<file path="src/rtl/cache_cmd_sequencer.sv">
// cache_cmd_sequencer: buffers trace commands and issues them one at a time to the cache
module cache_cmd_sequencer #(
    parameter int DEPTH   = 4,
    parameter int TIMEOUT = 100
) (
    input  logic        clk,
    input  logic        rstb,
    input  logic        req_valid,
    output logic        req_ready,
    input  logic [3:0]  req_n,
    input  logic [31:0] req_address,
    output logic        cache_valid,
    output logic [3:0]  cache_n,
    output logic [31:0] cache_address,
    input  logic        cache_done,
    output logic        print_pulse,
    output logic        busy,
    output logic [15:0] issued_cnt,
    output logic [15:0] timeout_cnt,
    output logic [15:0] bad_cmd_cnt,
    output logic        timeout_err
);
    localparam int AW = $clog2(DEPTH);
    localparam int WW = $clog2(TIMEOUT + 1);

    typedef enum logic {IDLE, WAIT} state_t;

    state_t        state, state_nx;
    logic [35:0]   mem [DEPTH];
    logic [AW-1:0] wr_ptr, rd_ptr;
    logic [AW:0]   count;
    logic [WW-1:0] wait_cnt;
    logic [3:0]    head_n;
    logic [31:0]   head_addr;
    logic          push, pop, issue, is_op, is_clr, is_prt, is_bad, timeout_hit;

    assign req_ready   = count != (AW + 1)'(DEPTH);
    assign push        = req_valid && req_ready;
    assign pop         = (state == IDLE) && (count != '0);
    assign {head_n, head_addr} = mem[rd_ptr];
    assign is_op       = head_n <= 4'd6;
    assign is_clr      = head_n == 4'd8;
    assign is_prt      = head_n == 4'd9;
    assign is_bad      = !is_op && !is_clr && !is_prt;
    assign issue       = pop && (is_op || is_clr);
    assign timeout_hit = (state == WAIT) && !cache_done && (wait_cnt == WW'(TIMEOUT - 1));
    assign busy        = (state != IDLE) || (count != '0);

    // command storage; contents need no reset since count gates every read
    always_ff @(posedge clk)
        if (push) mem[wr_ptr] <= {req_n, req_address};

    // FIFO pointers and occupancy; simultaneous push and pop leave count unchanged
    always_ff @(posedge clk or negedge rstb) begin
        if (!rstb) begin
            wr_ptr <= '0;
            rd_ptr <= '0;
            count  <= '0;
        end else begin
            if (push) wr_ptr <= wr_ptr + AW'(1);
            if (pop) rd_ptr <= rd_ptr + AW'(1);
            count <= count + (AW + 1)'(push) - (AW + 1)'(pop);
        end
    end

    // state register
    always_ff @(posedge clk or negedge rstb) begin
        if (!rstb) state <= IDLE;
        else state <= state_nx;
    end

    // next state: only cache-bound commands leave IDLE; done beats a coincident timeout
    always_comb begin
        state_nx = state;
        if (state == IDLE) state_nx = issue ? WAIT : IDLE;
        else if (cache_done || timeout_hit) state_nx = IDLE;
    end

    // cache strobe, held command fields, wait timer and saturating statistics
    always_ff @(posedge clk or negedge rstb) begin
        if (!rstb) begin
            cache_valid   <= 1'b0;
            cache_n       <= '0;
            cache_address <= '0;
            print_pulse   <= 1'b0;
            wait_cnt      <= '0;
            issued_cnt    <= '0;
            timeout_cnt   <= '0;
            bad_cmd_cnt   <= '0;
            timeout_err   <= 1'b0;
        end else begin
            cache_valid <= issue;
            print_pulse <= pop && is_prt;
            if (issue) begin
                cache_n       <= head_n;
                cache_address <= head_addr;
            end
            if (issue) wait_cnt <= '0;
            else if (state == WAIT) wait_cnt <= wait_cnt + WW'(1);
            if (pop && is_clr) begin
                issued_cnt  <= '0;
                bad_cmd_cnt <= '0;
            end else begin
                if (pop && is_op && issued_cnt != '1) issued_cnt <= issued_cnt + 16'd1;
                if (pop && is_bad && bad_cmd_cnt != '1) bad_cmd_cnt <= bad_cmd_cnt + 16'd1;
            end
            if (timeout_hit) begin
                timeout_err <= 1'b1;
                if (timeout_cnt != '1) timeout_cnt <= timeout_cnt + 16'd1;
            end
        end
    end
endmodule

</file>
<file path="config.mk">
export PLATFORM = ihp-sg13g2
export DESIGN_NAME = cache_cmd_sequencer
export DESIGN_NICKNAME = d
export VERILOG_FILES = /design/src/rtl/cache_cmd_sequencer.sv
export SDC_FILE = /design/constraint.sdc
export NUM_CORES = 1
export LEC_CHECK = 0
export BUFFER_PORTS_ARGS = -buffer_cell sg13g2_buf_2
export CAP_MARGIN = 0
export CORE_ASPECT_RATIO = 2
export CORE_MARGIN = 20
export CORE_UTILIZATION = 35
export CTS_BUF_LIST = sg13g2_buf_8
export DETAILED_ROUTE_END_ITERATION = 6
export PLACE_DENSITY = 0.53
export SLEW_MARGIN = 20
export SYNTH_ARGS = -nofsm -noshare
export SYNTH_HDL_FRONTEND = slang
export SYNTH_SLANG_ARGS = --single-unit
</file>
<file path="constraint.sdc">
create_clock -name clk -period 1.9 [get_ports clk]
set_input_delay 0.095 -clock clk [delete_from_list [all_inputs] [get_ports clk]]
set_output_delay 0.095 -clock clk [all_outputs]
set_load 0.05 [all_outputs]
</file>
==> results.yml, run 1 <==
floorplan:
  ioPinCount: 129
  die-area_sq_um: 78300
  core_sq_um: 55700
  tap_cells: 0
  die_w_microns: 208
  num_rows: 88
  die_y_microns: 376
  start_util_pct: 35.5
finish:
  finalNetCount: 1183
  final_util_pct: 42.5
  drive_gt1_share_pct: 16.5
  antenna_cells: 0
  syn_to_final_growth_pct: 19.7
  fin_cells: 1143
synth:
  yosys-top-cells-area: "dfrbpq_1 61%, mux2_1 17%, mux4_1 6.9%"
  netlist_instances: 766
  ys.flop_type: "dfrbpq_1"
  synth_top_area_cell: "dfrbpq_1"
  synth_top_area_share_pct: 61.0
  postSynthAreaPerCell_sq_um: 25.8
  synth_commonest_cells: "246 x dfrbpq_1, 182 x mux2_1, 36 x mux4_1, 34 x nor2_1, 28 x nand3_1"
  synth_seq_cells: 246
  yosys_warnings: 1
  synth-seq-area-share_pct: 61.0
  syn-cell-area_sq_um: 19800
  yosysMostFrequentCell: "dfrbpq_1"
  synth.distinct_cells: 36
min_path:
  min_to: "mem[2][17]$_DFFE_PP_"
  holdPathStages: 2
  hold_class: "in2reg"
  worstHoldStart: "req_address[17]"
timing:
  min_period_over_period_pct: 90.4
  drv_fanout: 0
  grt_setup_unrepaired: "no"
  setup-tns-final_ns: 0
  max_freq_ghz: 0.582
  hold_viol: 0
  clock_skew_ns: 0.00659
  finalSetupViolCount: 0
  worst_pin_slew_ns: 0.514
  fin_crit_ns: 1.72
  slew_viol_final: 0
  max_slew_margin_pct: 79.5
clock_tree:
  postCtsSetupBuffers: 0
  cts_tree: "built"
  cts_resized: 0
  cts_max_level: 3
  clk_pin_slew_ns: 0.03
  numCtsBuffers: 40
  clk_latency_ns: 0.29
  hold_buffers: 30
  cts_root_buf: "buf_8"
  ctsLongestPathBuffers: 3
  cts_num_sinks: 246
worst_setup_path:
  worstSetupStartpointType: "flip-flop"
  crit_type: "reg2reg"
  cp_common_cell: "buf_1"
  r2r_end: "bad_cmd_cnt[4]$_DFFE_PN0P_"
  cp_max_fo: 8
  cp_data_required_time_ns: 2.06
  cp_data_arrival_time_ns: 1.87
  reg2reg_depth: 8
  slowest_delay_ns: 0.35
  end_kind: "flip-flop"
  crit_path_cell_trace: "nor3_1 -> nor2_1 -> buf_1 -> nand4_1 -> buf_1 -> buf_1 -> nand3_1 -> o21ai_1"
  r2r_slack_ns: 0.18
  reg2reg_from: "count[0]$_DFF_PN0_"
  cp_slowest_cell: "nor3_1"
placed_design:
  portBuffers: 128
  gp_congestion: 0.489
  placed_cells: 1066
  hpwl_mm: 27.4
route:
  viasPerCell: 5.86
  first_iter_violations: 195
  drtPass1Iterations: 4
  drtAntennaViolNets: 0
  avgRoutedWirePerCell_microns: 31.7
  vias: 6695
  wirelength_mm: 36.3
  route.detailed.drc: 0
job:
  cap_violations: 0
global_route:
  grt_max_degree: 9
  grt_pass1_wl_mm: 54.9
  grt-ovfl-total: 0
  grt_pass1_vias: 7361
  antenna_found_initial: 0
  grt_usage_pct: 6.23
pwr:
  ir_drop_mv: 8.69
  switchingPower_mw: 4.95
  internal_power_mw: 15.0
  switching_share_pct: 24.9
  leakage_nw: 2150
  power_mw: 19.9
  clkPwrFrac_pct: 14.7
  p_seq_share_pct: 54.6
  pwr-share-comb_pct: 30.8
  power.density_nw_per_um2: 842
outcome:
  outcome: "completed"
worst max path at each step:
stage | start | to | cells past startpoint
2_1_floorplan | bad_cmd_cnt[1]$_DFFE_PN0P_ | bad_cmd_cnt[14]$_DFFE_PN0P_ | 7
3_3_place_gp | count[0]$_DFF_PN0_ | bad_cmd_cnt[4]$_DFFE_PN0P_ | 8
3_5_place_dp | count[0]$_DFF_PN0_ | bad_cmd_cnt[4]$_DFFE_PN0P_ | 8
4_1_cts | count[0]$_DFF_PN0_ | bad_cmd_cnt[4]$_DFFE_PN0P_ | 8
5_1_grt | rd_ptr[0]$_DFFE_PN0P_ | bad_cmd_cnt[8]$_DFFE_PN0P_ | 8
6_report | count[0]$_DFF_PN0_ | bad_cmd_cnt[4]$_DFFE_PN0P_ | 8
final cells by class:
class                   instances  area (sq um)
fillers                      3265         32100
flip-flops and latches        246         12100
multi-input cells             454          7110
repair buffers                243          2400
tie cells                     144          1050
clock buffers                  41           967
inverters                      14          81.6
clock inverters                 1          7.26
sequential cells by signal, summed over array words and instances, names as in the netlist:
name	flops
mem	144
cache_address	32
bad_cmd_cnt	16
issued_cnt	16
timeout_cnt	16
wait_cnt	7
cache_n	4
count	3
rd_ptr	2
wr_ptr	2
cache_valid	1
print_pulse	1
state	1
timeout_err	1
power groups by stage:
stage / Combinational (mW) / Clock, mW / Sequential [mW]
6_report: 6.12 / 2.92 / 10.9
5_1_grt: 6.63 / 3.19 / 11.1
4_1_cts: 6.24 / 3.00 / 10.9
3_5_place_dp: 6.18 / 0 / 11.0
3_3_place_gp: 6.13 / 0 / 11.0
2_1_floorplan: 4.26 / 0 / 11.3
cell usage in the layout, fill, tap and decap left out, drive strengths merged:
| master | n |
|---|---|
| buf | 249 |
| nand2b | 2 |
| mux4 | 36 |
| nand3 | 28 |
| and3 | 7 |
| and4 | 10 |
| nor3 | 12 |
| and2 | 13 |
| dfrbpq | 246 |
| nor2 | 36 |
| nand3b | 1 |
| a21o | 3 |
| nand2 | 23 |
| nor2b | 1 |
| o21ai | 20 |
| inv | 15 |
| or3 | 2 |
| nor4 | 3 |
| dlygate4sd3 | 35 |
| a21oi | 7 |
| or2 | 5 |
| tiehi | 144 |
| a22oi | 2 |
| xor2 | 16 |
| xnor2 | 22 |
| nand4 | 21 |
| a221oi | 2 |
| mux2 | 182 |
routing by layer:
metal / vias to the layer above / wire length [microns] / global-route usage (%) / share of wire (%)
Metal1: 3607 / - / - / -
Metal5: - / 0 / 0 / 0
Metal4: 0 / 230 / 0 / 0.63
Metal2: 3040 / 20200 / 15.8 / 56
Metal3: 48 / 15800 / 9.65 / 44
worst max-delay path, delay by kind of cell (launching register included):
family | cells | cell delay [ns]
AO/OA/AOI/OAI | 1 | 0.06
buffers and inverters | 3 | 0.58
flip-flops | 1 | 0.24
AND/OR/NAND/NOR | 4 | 0.70
through the flow:
step | hold slack [ns] | setup slack [ns] | cell area (sq um)
global route | 0.00235 | 0.0648 | 23700
finish | 0.0375 | 0.183 | 23700
CTS | 0.0000787 | 0.216 | 23600
floorplan | 0.192 | 0.409 | 20800
global placement | 0.280 | 0.247 | 22100
detailed placement | 0.287 | 0.238 | 22100
cell families after synthesis:
| kind of cell | count (synthesis) | share of synthesized area, % |
|---|---|---|
| compound gates | 34 | 1.72 |
| xor+xnor | 38 | 2.79 |
| buf+inv | 65 | 3.07 |
| flops | 246 | 61.0 |
| mux | 218 | 23.6 |
| other cells | 1 | 0.0367 |
| simple gates | 164 | 7.79 |
Note: power is estimated with default switching activity, not from simulation.
==> run 2: changes to the inputs <==
- BUFFER_PORTS_ARGS: -buffer_cell sg13g2_buf_2 -> unset
- DONT_BUFFER_PORTS: unset -> 1
- PLACE_DENSITY: 0.53 -> 0.5
==> results.yml, run 2 (same netlist as run 1, synthesis figures left out) <==
floorplan:
  die-area_sq_um: 78300
  die_y_microns: 376
  tap_cells: 0
  num_rows: 88
  die_w_microns: 208
  start_util_pct: 35.5
  ioPinCount: 129
  core_sq_um: 55700
timing:
  max_slew_margin_pct: 82.2
  setup-tns-final_ns: 0
  grt_setup_unrepaired: "no"
  finalSetupViolCount: 0
  holdWs_ns: -0.0683
  min_period_over_period_pct: 88.7
  fin_crit_ns: 1.68
  slew_viol_final: 0
  drv_fanout: 0
  worst_pin_slew_ns: 0.447
  max_freq_ghz: 0.594
  clock_skew_ns: 0.00910
  hold_viol: 69
worst_setup_path:
  cp_data_required_time_ns: 2.07
  path_buf_inv: 2
  crit_path_cell_trace: "mux4_1 -> nor2_1 -> and4_1 -> nor2_2 -> inv_4 -> buf_1 -> mux2_1"
  reg2reg_from: "rd_ptr[0]$_DFFE_PN0P_"
  worstSetupStartpointType: "flip-flop"
  cp_slowest_cell: "mux4_1"
  crit_type: "reg2reg"
  slowest_delay_ns: 0.34
  crit_family: "multiplexers"
  cp_max_fo: 8
  crit_path_start: "rd_ptr[0]$_DFFE_PN0P_"
  end_kind: "flip-flop"
  cp_data_arrival_time_ns: 1.85
route:
  viasPerCell: 6.06
  route.detailed.drc: 0
  first_iter_violations: 195
  drtAntennaViolNets: 0
  avgRoutedWirePerCell_microns: 34.7
  drtPass1Iterations: 4
  vias: 6320
  wirelength_mm: 36.2
clock_tree:
  cts_max_level: 3
  cts_resized: 0
  clk_latency_ns: 0.29
  ctsLongestPathBuffers: 3
  numCtsBuffers: 40
  cts_tree: "built"
  clk_pin_slew_ns: 0.03
  cts_root_buf: "buf_8"
  cts_num_sinks: 246
global_route:
  grt_max_degree: 72
  grt_pass1_vias: 6828
  grt_usage_pct: 6.16
  grt-ovfl-total: 0
  grt_pass1_wl_mm: 53.7
  antenna_found_initial: 0
finish:
  regMostFlops: "mem"
  finalNetCount: 1083
  largest_reg_flops: 144
  seqCellArea_sq_um: 12100
  antenna_cells: 0
  multi_input_area_sq_um: 7110
  final_common_cell: "dfrbpq_1"
  nFillCells: 3257
  mostFrequentLayoutCells: "246 x dfrbpq_1, 182 x mux2_1, 144 x tiehi, 88 x buf_1, 43 x buf_8"
  drive_gt1_share_pct: 6.23
  top_regs: "mem: 144 flops, cache_address: 32 flops"
  final_util_pct: 40.8
  syn_to_final_growth_pct: 15.0
pwr:
  power_mw: 19.6
  leakage_nw: 2200
  ir_drop_mv: 7.13
  power.density_nw_per_um2: 861
outcome:
  outcome: "finished with violations"
  violations: "hold timing"
placed_design:
  gp_congestion: 0.487
  hpwl_mm: 26.2
  portBuffers: 0
min_path:
  hold_class: "in2async"
job:
  cap_violations: 0
## run 2: cell types whose count changed in the layout (fill, tap and decap cells not counted), sizes merged
cell and change:
buf -103, dlygate4sd3 +3
## run 2: per-stage QoR
| stage | hold slack (ns) | instances | setup WS, ns | cell area [sq um] |
|---|---|---|---|---|
| finish | -0.0683 | 1043 | 0.216 | 22700 |
| global route | 0.0127 | 1043 | 0.0799 | 22700 |
| CTS | 0.000818 | 1037 | 0.186 | 22700 |
| detailed placement | 0.227 | 957 | 0.193 | 21100 |
| global placement | 0.228 | 957 | 0.203 | 21100 |
| floorplan | 0.192 | 909 | 0.409 | 20800 |
## run 2: path summary, 6_finish.rpt
check	end	slack (ns)	cells past startpoint
setup / recovery	cache_address[18]$_DFFE_PN0P_	0.22	7
hold / removal	cache_address[3]$_DFFE_PN0P_	-0.07	0
setup reg to reg	cache_address[18]$_DFFE_PN0P_	0.22	7
hold reg to reg	wr_ptr[0]$_DFFE_PN0P_	0.32	1
max in group asynchronous	timeout_cnt[2]$_DFFE_PN0P_	0.81	4
min in group clk	wr_ptr[0]$_DFFE_PN0P_	0.06	2
## run 2: timing repair
item,CTS,global route
hold endpoints to repair,176,0
setup buffers,0,0
hold buffers,38,0
## run 2: final cells by class
cell class / count / area share [%]
sequential: 246 / 53.0
multi-input combinational: 454 / 31.3
timing repair buffer: 143 / 6.49
tie: 144 / 4.60
clock buffer: 41 / 4.25
inverter: 14 / 0.359
clock inverter: 1 / 0.0319
## run 2: metal layers
| metal | wire length (microns) | up-vias | GRT usage, % |
|---|---|---|---|
| Metal5 | 0 | - | 0 |
| Metal4 | 335 | 0 | 0 |
| Metal3 | 15800 | 39 | 9.46 |
| Metal2 | 20000 | 2860 | 15.7 |
| Metal1 | - | 3421 | - |
## run 2: report_power, final
part           internal (mW)  switching (mW)
Clock                   1.60            1.32
Combinational           3.10            2.05
Sequential              10.0            1.49
